[src/rtl/sdmac_arb_pkg.sv]
// Shared types and default sizing for the DMA bus-mastership arbiter.
package sdmac_arb_pkg;

    typedef enum logic [2:0] {
        ST_IDLE      = 3'd0,
        ST_REQ       = 3'd1,
        ST_WAIT_FREE = 3'd2,
        ST_OWN       = 3'd3,
        ST_RELEASE   = 3'd4,
        ST_HOLDOFF   = 3'd5
    } arbState_t;

    localparam int DEF_MAX_BEATS = 16;
    localparam int DEF_HOLDOFF   = 4;
    localparam int DEF_CNT_W     = 5;

endpackage

[src/rtl/bus_sync2.sv]
// Two-flop synchroniser for an active-low asynchronous bus signal.
// Both flops reset to 1 so the synchronised view starts out deasserted.
module bus_sync2 (
    input  logic i_clk,
    input  logic i_reset,
    input  logic i_async,
    output logic o_sync
);

    logic r_meta;
    logic r_sync;

    // Shift the async level through two flops to settle metastability
    always_ff @(posedge i_clk) begin
        if (i_reset) begin
            r_meta <= 1'b1;
            r_sync <= 1'b1;
        end else begin
            r_meta <= i_async;
            r_sync <= r_meta;
        end
    end

    assign o_sync = r_sync;

endmodule

[src/rtl/dma_bus_arbiter.sv]
// 68030 bus-mastership sequencer for the DMA engine: runs the BR_/BG_/BGACK_
// handshake, waits for a free bus, grants a bounded tenure of transfers and
// then forces a holdoff so the host CPU gets the bus back.
// All outputs are registered and decoded from the next state.
module dma_bus_arbiter
    import sdmac_arb_pkg::*;
#(
    parameter int MAX_BEATS = DEF_MAX_BEATS,
    parameter int HOLDOFF   = DEF_HOLDOFF,
    parameter int CNT_W     = DEF_CNT_W
) (
    input  logic             i_clk,
    input  logic             i_reset,
    input  logic             i_dmaena,
    input  logic             i_xfer_req,
    input  logic             i_xfer_done,
    input  logic             i_cycle_active,
    input  logic             i_bg_n,
    input  logic             i_as_n,
    input  logic             i_bgack_n,
    output logic             o_br_n,
    output logic             o_bgack_out,
    output logic             o_own,
    output logic             o_last,
    output logic [CNT_W-1:0] o_tenure_cnt
);

    localparam int HOLD_W = (HOLDOFF > 1) ? $clog2(HOLDOFF) : 1;
    localparam logic [HOLD_W-1:0] HOLD_LAST = HOLD_W'(HOLDOFF - 1);
    localparam logic [CNT_W-1:0]  CNT_MAX   = CNT_W'(MAX_BEATS);
    localparam logic [CNT_W-1:0]  CNT_LAST  = CNT_W'(MAX_BEATS - 1);

    arbState_t         r_state;
    arbState_t         w_nextState;
    logic [CNT_W-1:0]  r_tenureCnt;
    logic [CNT_W-1:0]  w_tenureNext;
    logic [HOLD_W-1:0] r_holdCnt;
    logic              r_brN;
    logic              r_bgackOut;
    logic              r_own;
    logic              r_last;
    logic              w_sBgN;
    logic              w_sAsN;
    logic              w_sBgackN;
    logic              w_atLast;
    logic              w_enterOwn;
    logic              w_counting;

    bus_sync2 u_syncBg    (.i_clk(i_clk), .i_reset(i_reset), .i_async(i_bg_n),    .o_sync(w_sBgN));
    bus_sync2 u_syncAs    (.i_clk(i_clk), .i_reset(i_reset), .i_async(i_as_n),    .o_sync(w_sAsN));
    bus_sync2 u_syncBgack (.i_clk(i_clk), .i_reset(i_reset), .i_async(i_bgack_n), .o_sync(w_sBgackN));

    assign w_atLast   = (r_tenureCnt == CNT_LAST);
    assign w_enterOwn = (r_state != ST_OWN) && (w_nextState == ST_OWN);
    assign w_counting = (r_state == ST_OWN) || (r_state == ST_RELEASE);

    // Next-state decision for the mastership handshake and tenure lifecycle
    always_comb begin
        w_nextState = r_state;
        case (r_state)
            ST_IDLE: begin
                if (i_dmaena && i_xfer_req) w_nextState = ST_REQ;
            end
            ST_REQ: begin
                if (!w_sBgN)                         w_nextState = ST_WAIT_FREE;
                else if (!i_dmaena || !i_xfer_req)   w_nextState = ST_IDLE;
            end
            ST_WAIT_FREE: begin
                if (w_sAsN && w_sBgackN)             w_nextState = ST_OWN;
                else if (w_sBgN)                     w_nextState = ST_REQ;
                else if (!i_dmaena)                  w_nextState = ST_IDLE;
            end
            ST_OWN: begin
                if ((i_xfer_done && w_atLast) || !i_dmaena || (!i_xfer_req && !i_cycle_active))
                    w_nextState = ST_RELEASE;
            end
            ST_RELEASE: begin
                if (!i_cycle_active) w_nextState = ST_HOLDOFF;
            end
            ST_HOLDOFF: begin
                if (r_holdCnt == HOLD_LAST) w_nextState = ST_IDLE;
            end
            default: w_nextState = ST_IDLE;
        endcase
    end

    // Tenure count: cleared on entering OWN, counts completed beats while owning or draining, saturates
    always_comb begin
        w_tenureNext = r_tenureCnt;
        if (w_enterOwn)
            w_tenureNext = '0;
        else if (w_counting && i_xfer_done && (r_tenureCnt != CNT_MAX))
            w_tenureNext = r_tenureCnt + CNT_W'(1);
    end

    // State register with outputs decoded from the next state so nothing is combinational to the pins
    always_ff @(posedge i_clk) begin
        if (i_reset) begin
            r_state     <= ST_IDLE;
            r_tenureCnt <= '0;
            r_brN       <= 1'b1;
            r_bgackOut  <= 1'b0;
            r_own       <= 1'b0;
            r_last      <= 1'b0;
        end else begin
            r_state     <= w_nextState;
            r_tenureCnt <= w_tenureNext;
            r_brN       <= !((w_nextState == ST_REQ) || (w_nextState == ST_WAIT_FREE));
            r_bgackOut  <= (w_nextState == ST_OWN) || (w_nextState == ST_RELEASE);
            r_own       <= (w_nextState == ST_OWN);
            r_last      <= (w_nextState == ST_OWN) && (w_tenureNext == CNT_LAST);
        end
    end

    // Holdoff timer runs only while parked in HOLDOFF and is zero on every entry
    always_ff @(posedge i_clk) begin
        if (i_reset)
            r_holdCnt <= '0;
        else if ((r_state == ST_HOLDOFF) && (w_nextState == ST_HOLDOFF))
            r_holdCnt <= r_holdCnt + HOLD_W'(1);
        else
            r_holdCnt <= '0;
    end

    assign o_br_n       = r_brN;
    assign o_bgack_out  = r_bgackOut;
    assign o_own        = r_own;
    assign o_last       = r_last;
    assign o_tenure_cnt = r_tenureCnt;

endmodule

[config.mk]
export PLATFORM = asap7
export DESIGN_NAME = dma_bus_arbiter
export DESIGN_NICKNAME = d
export VERILOG_FILES = /design/src/rtl/sdmac_arb_pkg.sv /design/src/rtl/bus_sync2.sv /design/src/rtl/dma_bus_arbiter.sv
export SDC_FILE = /design/constraint.sdc
export NUM_CORES = 1
export LEC_CHECK = 0
export BUFFER_PORTS_ARGS = -buffer_cell BUFx3_ASAP7_75t_R
export CORE_ASPECT_RATIO = 0.6
export CORE_MARGIN = 1.5
export CORE_UTILIZATION = 45
export CORNER = WC
export DETAILED_ROUTE_END_ITERATION = 12
export PLACE_DENSITY = 0.76
export SYNTH_ARGS = -nofsm -noshare
export SYNTH_HDL_FRONTEND = slang
export SYNTH_SLANG_ARGS = --single-unit
[constraint.sdc]
# times in ps, capacitances in fF
create_clock -name i_clk -period 510 [get_ports i_clk]
set_input_delay 102 -clock i_clk [delete_from_list [all_inputs] [get_ports i_clk]]
set_output_delay 102 -clock i_clk [all_outputs]
set_load 10 [all_outputs]
[asap7_excerpts/config.mk]
# Some lines of asap7/config.mk
# The design's config.mk overrides what is set with ?=.
export DONT_USE_CELLS          = *x1p*_ASAP7* *xp*_ASAP7*
export DONT_USE_CELLS          += SDF* ICG*
export IO_PLACER_H             ?= M4
export IO_PLACER_V             ?= M5
export MIN_ROUTING_LAYER       ?= M2
export MIN_CLK_ROUTING_LAYER   ?= M4
export MAX_ROUTING_LAYER       ?= M7
[asap7_excerpts/tech.lef]
# Some lines of asap7/lef/asap7_tech_1x_201209.lef
LAYER M1
  TYPE ROUTING ;
  DIRECTION VERTICAL ;
  PITCH 0.036 ;
  WIDTH 0.018 ;
END M1
LAYER M2
  TYPE ROUTING ;
  DIRECTION HORIZONTAL ;
  WIDTH 0.018 ;
  PITCH 0.045 0.036 ;
END M2
LAYER M3
  TYPE ROUTING ;
  DIRECTION VERTICAL ;
  PITCH 0.036 ;
  WIDTH 0.018 ;
END M3
LAYER M4
  TYPE ROUTING ;
  DIRECTION HORIZONTAL ;
  PITCH 0.048 ;
  WIDTH 0.024 ;
END M4
LAYER M5
  TYPE ROUTING ;
  DIRECTION VERTICAL ;
  PITCH 0.048 ;
  WIDTH 0.024 ;
END M5
LAYER M6
  TYPE ROUTING ;
  DIRECTION HORIZONTAL ;
  PITCH 0.064 ;
  WIDTH 0.032 ;
END M6
LAYER M7
  TYPE ROUTING ;
  DIRECTION VERTICAL ;
  PITCH 0.064 ;
  WIDTH 0.032 ;
  TYPE ROUTING ;
  DIRECTION VERTICAL ;
END M7
# Some lines of asap7/lef/asap7sc7p5t_28_R_1x_220121a.lef
SITE asap7sc7p5t
  CLASS CORE ;
  SIZE 0.054 BY 0.270 ;
END asap7sc7p5t
[asap7_excerpts/setRC.tcl]
# Some lines of asap7/setRC.tcl
# kohm/um and fF/um, for estimates until the routed wires are extracted.
set_layer_rc -layer M2 -resistance 4.62311E-02 -capacitance 1.84542E-01
set_layer_rc -layer M3 -resistance 3.63251E-02 -capacitance 1.53955E-01
set_layer_rc -layer M4 -resistance 2.03083E-02 -capacitance 1.89434E-01
set_layer_rc -layer M5 -resistance 1.93005E-02 -capacitance 1.71593E-01
set_layer_rc -layer M6 -resistance 1.18619E-02 -capacitance 1.76146E-01
set_layer_rc -layer M7 -resistance 1.25311E-02 -capacitance 1.47030E-01
set_wire_rc -signal -resistance 3.23151E-02 -capacitance 1.73323E-01
set_wire_rc -clock -resistance 5.13971E-02 -capacitance 1.44549E-01
[asap7_excerpts/cells.lib]
/* Excerpt of the cell library that the flow read, with its values unchanged. Cells: for some kinds
   of gate, the type with the most instances after synthesis. It also covers part of the worst setup
   path after layout. Some of that path's arcs have their delay table, with only the index points
   near the path's slews and loads. All files have the units and conditions of the first. Other
   cells, attributes and tables are omitted. */
/* asap7/lib/NLDM/asap7sc7p5t_INVBUF_RVT_SS_nldm_220122.lib.gz */
library (asap7sc7p5t_INVBUF_RVT_SS_nldm_211120) {
  delay_model : table_lookup;
  capacitive_load_unit (1,ff);
  leakage_power_unit : "1pW";
  time_unit : "1ps";
  voltage_unit : "1V";
  nom_temperature : 100;
  nom_voltage : 0.63;
  operating_conditions (PVT_0P63V_100C) {
    process : 1;
    temperature : 100;
    voltage : 0.63;
  }
  lu_table_template (delay_template_7x7_x1) {
    variable_1 : input_net_transition;
    variable_2 : total_output_net_capacitance;
  }
  cell (INVx1_ASAP7_75t_R) {
    area : 0.04374;
    leakage_power () {
      value : 707.158;
    }
    pin (Y) {
      direction : output;
      function : "!A";
      timing () {
        related_pin : "A";
        timing_sense : negative_unate;
        timing_type : combinational;
        cell_rise (delay_template_7x7_x1) {
          index_1 ("80, 160, 320");
          index_2 ("1.44, 2.88, 5.76");
          values ( \
            "36.0015, 49.924, 70.5385", \
            "47.861, 67.3146, 96.2208", \
            "63.2034, 89.6068, 130.32" \
          );
        }
      }
    }
    pin (A) {
      direction : input;
      capacitance : 0.578766;
    }
  }
}
/* asap7/lib/NLDM/asap7sc7p5t_OA_RVT_SS_nldm_211120.lib.gz */
library (asap7sc7p5t_OA_RVT_SS_nldm_211120) {
  cell (OA21x2_ASAP7_75t_R) {
    area : 0.10206;
    leakage_power () {
      value : 2495.68;
    }
    pin (Y) {
      direction : output;
      function : "(A1 * B) + (A2 * B)";
    }
    pin (A1) {
      direction : input;
      capacitance : 0.513005;
    }
    pin (A2) {
      direction : input;
      capacitance : 0.542924;
    }
    pin (B) {
      direction : input;
      capacitance : 0.531608;
    }
  }
}
/* asap7/lib/NLDM/asap7sc7p5t_SEQ_RVT_SS_nldm_220123.lib */
library (asap7sc7p5t_SEQ_RVT_SS_nldm_220123) {
  lu_table_template (delay_template_7x7) {
    variable_1 : input_net_transition;
    variable_2 : total_output_net_capacitance;
  }
  cell (DFFHQNx1_ASAP7_75t_R) {
    area : 0.2916;
    leakage_power () {
      value : 3148.24;
    }
    pin (QN) {
      direction : output;
      function : "IQN";
      timing () {
        related_pin : "CLK";
        timing_sense : non_unate;
        timing_type : rising_edge;
        cell_fall (delay_template_7x7) {
          index_1 ("40, 80");
          index_2 ("2.88, 5.76, 11.52");
          values ( \
            "102.591, 121.647, 152.842", \
            "113.216, 132.27, 163.476" \
          );
        }
      }
    }
    pin (CLK) {
      direction : input;
      capacitance : 0.446638;
    }
    pin (D) {
      direction : input;
      capacitance : 0.524726;
    }
    ff (IQN,IQNN) {
      clocked_on : "CLK";
      next_state : "!D";
    }
  }
}
/* asap7/lib/NLDM/asap7sc7p5t_SIMPLE_RVT_SS_nldm_211120.lib.gz */
library (asap7sc7p5t_SIMPLE_RVT_SS_nldm_211120) {
  lu_table_template (delay_template_7x7_x1) {
    variable_1 : input_net_transition;
    variable_2 : total_output_net_capacitance;
  }
  cell (AND2x2_ASAP7_75t_R) {
    area : 0.08748;
    leakage_power () {
      value : 2258.46;
    }
    pin (Y) {
      direction : output;
      function : "(A * B)";
    }
    pin (A) {
      direction : input;
      capacitance : 0.447496;
    }
    pin (B) {
      direction : input;
      capacitance : 0.490388;
    }
  }
  cell (AND4x2_ASAP7_75t_R) {
    area : 0.11664;
    pin (Y) {
      direction : output;
      function : "(A * B * C * D)";
      timing () {
        related_pin : "D";
        timing_sense : positive_unate;
        timing_type : combinational;
        cell_rise (delay_template_7x7_x1) {
          index_1 ("10, 20, 40, 80");
          index_2 ("1.44, 2.88, 5.76, 11.52");
          values ( \
            "53.3875, 60.7908, 72.8452, 93.4644", \
            "55.3168, 62.7108, 74.7944, 95.4031", \
            "58.718, 66.1273, 78.1732, 98.7874", \
            "64.6228, 72.1433, 84.1994, 104.797" \
          );
        }
      }
    }
    pin (A) {
      direction : input;
      capacitance : 0.551918;
    }
    pin (B) {
      direction : input;
      capacitance : 0.510145;
    }
    pin (C) {
      direction : input;
      capacitance : 0.506516;
    }
    pin (D) {
      direction : input;
      capacitance : 0.524189;
    }
  }
  cell (AND5x1_ASAP7_75t_R) {
    area : 0.11664;
    pin (Y) {
      direction : output;
      function : "(A * B * C * D * E)";
      timing () {
        related_pin : "E";
        timing_sense : positive_unate;
        timing_type : combinational;
        cell_rise (delay_template_7x7_x1) {
          index_1 ("20, 40, 80");
          index_2 ("5.76, 11.52");
          values ( \
            "94.8604, 132.645", \
            "98.1136, 135.908", \
            "103.575, 141.381" \
          );
        }
      }
    }
    pin (A) {
      direction : input;
      capacitance : 0.481024;
    }
    pin (B) {
      direction : input;
      capacitance : 0.433086;
    }
    pin (C) {
      direction : input;
      capacitance : 0.431762;
    }
    pin (D) {
      direction : input;
      capacitance : 0.431474;
    }
    pin (E) {
      direction : input;
      capacitance : 0.469494;
    }
  }
  cell (OR3x1_ASAP7_75t_R) {
    area : 0.08748;
    pin (Y) {
      direction : output;
      function : "(A) + (B) + (C)";
      timing () {
        related_pin : "B";
        timing_sense : positive_unate;
        timing_type : combinational;
        cell_rise (delay_template_7x7_x1) {
          index_1 ("10, 20, 40, 80");
          index_2 ("0.72, 1.44");
          values ( \
            "21.7211, 26.6396", \
            "25.2078, 30.1148", \
            "31.0905, 36.0823", \
            "38.9931, 43.9924" \
          );
        }
      }
    }
    pin (A) {
      direction : input;
      capacitance : 0.549179;
    }
    pin (B) {
      direction : input;
      capacitance : 0.510903;
    }
    pin (C) {
      direction : input;
      capacitance : 0.511424;
    }
  }
}
After elaboration in Yosys (flattened, before gate mapping)
Index checks and enable logic that the tools add are counted.
{"block": "totals", "reg_bits": 20, "latch_bits": 0, "ram_bits": 0, "rom_bits": 0, "memories": 0}
{"block": "classes", "addsub": 2, "n_mul": 0, "n_div": 0, "n_lt_le_gt_ge": 0, "eq_ne": 15, "shifts": 0, "n_mux": 12, "bitwise_logic": 1, "reduce_logical": 21}
{"op": "$mux W3", "n": 9}
{"op": "$pmux W3 S6", "n": 1}
{"op": "$eq A3 B2 Y1 const B", "n": 4}
{"op": "$eq A3 B3 Y1 const B", "n": 4}
{"op": "$eq A5 B4 Y1 const B", "n": 2}
{"op": "$mux W5", "n": 2}
{"op": "$logic_and A1 B1 Y1", "n": 9}
{"op": "$eq A3 B1 Y1 const B", "n": 2}
{"op": "$logic_or A1 B1 Y1", "n": 6}
{"op": "$add A5 B1 Y5 const B", "n": 1}
{"op": "$ne A5 B5 Y1 const B", "n": 1}
{"op": "$logic_not A1 Y1", "n": 4}
{"op": "$logic_not A3 Y1", "n": 1}
{"op": "$ne A3 B2 Y1 const B", "n": 1}
{"op": "$add A2 B1 Y2 const B", "n": 1}
{"op": "$eq A2 B2 Y1 const B", "n": 1}
{"op": "$reduce_or A2 Y1", "n": 1}
{"op": "$not A1 Y1", "n": 1}

Longest topological paths before layout
{"block": "logic_depth", "word_depth": 11, "ltp_mapped": 5, "ltp_nobuf": 5}

Cells and area by module
Synthesis repeated with hierarchy kept, for this count alone.
{"block": "hier_totals", "cells_unflattened": 107, "area_unflattened_um2": 14.259}
{"mod": "dma_bus_arbiter", "instances": 1, "cells_per_inst": 89, "area_per_inst_um2": 11.241, "seq_area_each_um2": 4.082}
{"mod": "bus_sync2", "instances": 3, "cells_per_inst": 6, "area_per_inst_um2": 1.006, "seq_area_each_um2": 0.583}

Least setup slack after synthesis
OpenSTA, ideal clock, no wires.
{"block": "synth_path", "kind": "reg2reg", "start": "register r_state[0]", "end": "register r_last (netlist: o_last)", "setup_ps": 30.0, "arrival_ps": 346.4, "path_slack_ps": 133.5, "path_stages_with_launch": 6, "path_cell_list": "DFFHQNx1 > INVx1 > AND4x2 > OR3x1 > AND5x1 > AND4x2"}
{"block": "synth_between", "elab_chain_cells": 9}
{"element": "start: declaration", "line_no": "dma_bus_arbiter.sv:33", "rtl": "arbState_t r_state;"}
{"element": "start signal: assignment", "line_no": "dma_bus_arbiter.sv:106", "rtl": "r_state <= w_nextState;"}
{"element": "$mux W3", "line_no": "dma_bus_arbiter.sv:71", "rtl": "else if (!i_dmaena) w_nextState = ST_IDLE;"}
{"element": "$mux W3", "line_no": "dma_bus_arbiter.sv:70", "rtl": "else if (w_sBgN) w_nextState = ST_REQ;"}
{"element": "$mux W3", "line_no": "dma_bus_arbiter.sv:69", "rtl": "if (w_sAsN && w_sBgackN) w_nextState = ST_OWN;"}
{"element": "$pmux W3 S6", "line_no": "dma_bus_arbiter.sv:60", "rtl": "case (r_state)"}
{"element": "$eq A3 B2 Y1", "line_no": "dma_bus_arbiter.sv:54, dma_bus_arbiter.sv:111"}
{"element": "$logic_and A1 B1 Y1", "line_no": "dma_bus_arbiter.sv:54", "rtl": "assign w_enterOwn = (r_state != ST_OWN) && (w_nextState == ST_OWN);"}
{"element": "$mux W5", "line_no": "dma_bus_arbiter.sv:90", "rtl": "if (w_enterOwn)"}
{"element": "$eq A5 B4 Y1", "line_no": "dma_bus_arbiter.sv:111", "rtl": "r_last <= (w_nextState == ST_OWN) && (w_tenureNext == CNT_LAST);"}
{"element": "$logic_and A1 B1 Y1 (*)", "line_no": "dma_bus_arbiter.sv:111"}
{"element": "end signal: assignment", "line_no": "dma_bus_arbiter.sv:111"}
{"element": "end: declaration", "line_no": "dma_bus_arbiter.sv:41", "rtl": "logic r_last;"}
Mark *: on every way between the ends. The rest lies on a longest branch, timed or not.
A chain may end at the register's enable or synchronous reset.

Worst setup path after layout
Same ends and word-level chain as after synthesis.

Use of the excerpt's cells after synthesis
{"lib_cell": "DFFHQNx1", "n": 20, "total_area_um2": 5.832}
{"lib_cell": "INVx1", "n": 17, "total_area_um2": 0.744}
{"lib_cell": "OA21x2", "n": 7, "total_area_um2": 0.714}
{"lib_cell": "AND2x2", "n": 7, "total_area_um2": 0.612}
{"lib_cell": "AND4x2", "n": 3, "total_area_um2": 0.350}
{"lib_cell": "AND5x1", "n": 3, "total_area_um2": 0.350}
{"lib_cell": "OR3x1", "n": 3, "total_area_um2": 0.262}
{"lib_cell": "other types (19)", "n": 39, "total_area_um2": 4.287}
{"lib_cell": "all cells", "n": 99, "total_area_um2": 13.151}

Worst setup path after layout, arc by arc
Extracted parasitics: loads include the wires, and delays are computed at the effective capacitance, not at the whole load.
{"block": "layout_path_start", "kind": "reg2reg", "launch_clk_at_ps": 66.5}
{"lib_cell": "DFFHQNx1", "arc": "CLK to QN", "edge_in_out": "rise to fall", "input_wire_delay_ps": 0.0, "input_slew_ps": 47.1, "output_load_fF": 5.69, "arc_delay_ps": 122.8, "t_out_ps": 189.3}
{"lib_cell": "INVx1", "arc": "A to Y", "edge_in_out": "fall to rise", "input_wire_delay_ps": 0.5, "input_slew_ps": 83.0, "output_load_fF": 2.60, "arc_delay_ps": 47.7, "t_out_ps": 237.4}
{"lib_cell": "AND4x2", "arc": "D to Y", "edge_in_out": "rise to rise", "input_wire_delay_ps": 0.4, "input_slew_ps": 58.2, "output_load_fF": 3.12, "arc_delay_ps": 69.6, "t_out_ps": 307.4}
{"lib_cell": "OR3x1", "arc": "B to Y", "edge_in_out": "rise to rise", "input_wire_delay_ps": 0.7, "input_slew_ps": 39.9, "output_load_fF": 1.16, "arc_delay_ps": 34.1, "t_out_ps": 342.2}
{"lib_cell": "AND5x1", "arc": "E to Y", "edge_in_out": "rise to rise", "input_wire_delay_ps": 0.1, "input_slew_ps": 22.3, "output_load_fF": 0.92, "arc_delay_ps": 63.5, "t_out_ps": 405.7}
{"lib_cell": "AND4x2", "arc": "D to Y", "edge_in_out": "rise to rise", "input_wire_delay_ps": 0.1, "input_slew_ps": 28.5, "output_load_fF": 0.66, "arc_delay_ps": 52.8, "t_out_ps": 458.7}
{"block": "layout_capture", "arrival_ps": 458.7, "required_ps": 556.2, "path_slack_ps": 97.5}

==> run_results.csv <==
group,metric,value,unit
setup_path,crit_top_cell,"AND4x2",
floorplanning,ioPinCount,18,
routing,wl_m2,96,um
pwr,clockPowerShare,25.5,%
timing,holdWs,61.0,ps
clocking,cts_setup_buffers,0,
pwr,peakVddDrop,0.928,mV
setup_path,critPathSlowestCell,"DFFHQNx1",
synthesis,netlist_instances,99,
placed_design,portBuffers,17,
synthesis,syn_area_per_cell,0.133,um^2
finish,largest_reg_flops,5,
setup_path,cp_max_fo,8,
pwr,switching_power,0.0000132,W
finish,layout_common_cells,"DFFHQNx1, INVx1, BUFx3",
routing,wl_m3,96,um
grt,grt_pass1_vias,831,
setup_path,start_kind,"register",
routing,dr_wl_m4,22,um
placed_design,place_area,15.5,um^2
synthesis,syn_area,13.2,um^2
timing,fin_crit_sh,80.9,%
pwr,leakagePower,212,nW
grt,grt_use_total,4.07,%
timing,worst_clock_skew,5.37,ps
timing,finalSetupViolations,0,
routing,post_drt_wl_per_cell,1.54,um
setup_path,cp_cell_sequence,"INVx1 -> AND4x2 -> OR3x1 -> AND5x1 -> AND4x2",
clocking,cts_made_buffers,3,
pwr,intPower,0.0000442,W
synthesis,synthesis.nets,108,
grt,overflow,0,
setup_path,criticalPathCategory,"register to register",
synthesis,yosysWarnings,1,
clocking,path_clk_slew,47,ps
synthesis,synth_cell_type_count,26,
routing,viasPerCell,6.21,
timing,slew_viol_final,0,
clocking,cts.hold.buffers_added,0,
min_path,worst_hold_path_type,"input port to register",
floorplanning,fp.dieH,7.19,um
pwr,power_frac_seq,65.0,%
floorplanning,die_area,71.7,um^2
routing,postRouteAntennaNets,0,
finish,fin_nets,130,
finish,final_common_cell,"DFFHQNx1",
clocking,clk-insertion-delay-late,67,ps
floorplanning,fp.coreArea,28.2,um^2
clocking,cts.htree.levels,1,
setup_path,crit_path_max_incr_delay,123,ps
placed_design,hpwlAfterDp,178,um
grt,grt_pass1_wl,365,um
finish,regArea,5.83,um^2
pwr,netSwitchingFraction,22.9,%
timing,finalCriticalPeriod,413,ps
clocking,cts_max_path_buffers,2,
placed_design,gp_congestion,0.488,
clocking,cts.sinks,20,
finish,antenna_cells,0,
job,drv_cap,0,
routing,drt-initial-drc-count,20,
clocking,cts-root-buf,"BUFx2",
clocking,cts_resized,0,
routing,vias,926,
setup_path,critical_path_required,556,ps
timing,maxSlewHeadroom,61.4,%
finish,drive_gt1_share,42.9,%
placed_design,dp.cells,146,
timing,fmax,2420,MHz
outcome,status,"finished clean",
synthesis,yosysSeqAreaShare,44.3,%
grt,grt_max_degree,11,
finish,multi_input_area,6.52,um^2
setup_path,end_kind,"register",
finish,postLayoutCoreUtil,55.8,%
timing,finalHoldViolCount,0,
routing,firstDrtPassIters,2,
clocking,cts_tree,"done",
timing,rsz0062_at_grt,"false",
synthesis,ys_ff_latch,20,
floorplanning,initial_core_util,46.6,%
finish,area_delta_synth_final,19.6,%
setup_path,crit_arrival,459,ps
pwr,combPwrFrac,9.5,%
finish,fillers,136,
finish,instances_no_fill,149,
routing,totalWireLength,229,um
timing,tns,0,ps
pwr,powerDensity,3660,mW/mm^2
finish,design_area,15.7,um^2
routing,drcViolationCount,0,
floorplanning,rows,15,
floorplanning,die_x,9.98,um
timing,tightest_slew,123,ps
[Yosys cell counts]
cell type | number | share of area [%]
DFFHQNx1 | 20 | 44
INVx1 | 17 | 5.7
AND2x2 | 7 | 4.7
OA21x2 | 7 | 5.4
NAND2x1 | 6 | 4.0
AO21x1 | 4 | 2.7
XNOR2x2 | 4 | 4.9
AND3x1 | 3 | 2.0
AND4x2 | 3 | 2.7
AND5x1 | 3 | 2.7
OA211x2 | 3 | 2.7
OR2x2 | 3 | 2.0
OR3x1 | 3 | 2.0
AND4x1 | 2 | 1.6
NOR2x1 | 2 | 1.3
OAI21x1 | 2 | 1.8
AND3x2 | 1 | 0.78
AO221x2 | 1 | 1.2
AO32x1 | 1 | 0.89
AOI21x1 | 1 | 0.89
AOI221x1 | 1 | 1.6
INVx2 | 1 | 0.44
OR4x1 | 1 | 0.78
OR5x1 | 1 | 0.89
OR5x2 | 1 | 1.0
XNOR2x1 | 1 | 1.3
[power groups by stage]
| stage | clock network [W] | logic (W) | registers (W) |
|---|---|---|---|
| floorplan | 0 | 0.00000346 | 0.0000389 |
| global placement | 0 | 0.00000538 | 0.0000389 |
| detailed placement | 0 | 0.00000543 | 0.0000390 |
| CTS | 0.0000153 | 0.00000545 | 0.0000374 |
| global route | 0.0000166 | 0.00000568 | 0.0000374 |
| finish | 0.0000147 | 0.00000546 | 0.0000374 |
[cell type report]
type                       instances  area share, %
multi-input combinational         61           41.4
sequential                        20           37.1
timing repair buffer              17           9.45
tap                               30           5.56
inverter                          18           5.10
clock buffer                       3           1.39
[layer usage]
| layer | global-route usage, % | vias to the layer above | share of wire [%] |
|---|---|---|---|
| M5 | 2.08 | 0 | 5.7 |
| M1 | - | 381 | - |
| M6 | 0 | 0 | 0 |
| M7 | 0 | - | 0 |
| M4 | 1.75 | 15 | 9.6 |
| M2 | 9.33 | 465 | 42 |
| M3 | 6.84 | 65 | 42 |
[logic make-up after synthesis]
| kind of cell | synth area share, % |
|---|---|
| simple gates | 26.3 |
| compound gates | 17.1 |
| flops | 44.3 |
| buf+inv | 6.10 |
| xor+xnor | 6.21 |
[worst max-delay path, delay by kind of cell (launching register included)]
family | cells | cell delay [ps]
buffers and inverters | 1 | 48
DFF | 1 | 123
and+or+nand+nor | 4 | 220
[final timing paths]
check | start | end | slack (ps) | cells past startpoint
setup / recovery | r_state[0]$_SDFF_PP0_ | o_last$_SDFF_PP0_ | 97 | 5
hold / removal | i_as_n | u_syncAs.r_meta$_SDFF_PP1_ | 61 | 2
setup reg to reg | r_state[0]$_SDFF_PP0_ | o_last$_SDFF_PP0_ | 97 | 5
hold reg to reg | u_syncBgack.r_meta$_SDFF_PP1_ | u_syncBgack.o_sync$_SDFF_PP1_ | 63 | 1
[through the flow]
step / power, W / worst slack (ps)
CTS: 0.0000581 / 104
floorplan: 0.0000424 / 134
global placement: 0.0000443 / 119
detailed placement: 0.0000444 / 110
global route: 0.0000597 / 91.9
finish: 0.0000576 / 97.5
(Power assumes the default switching activity.)
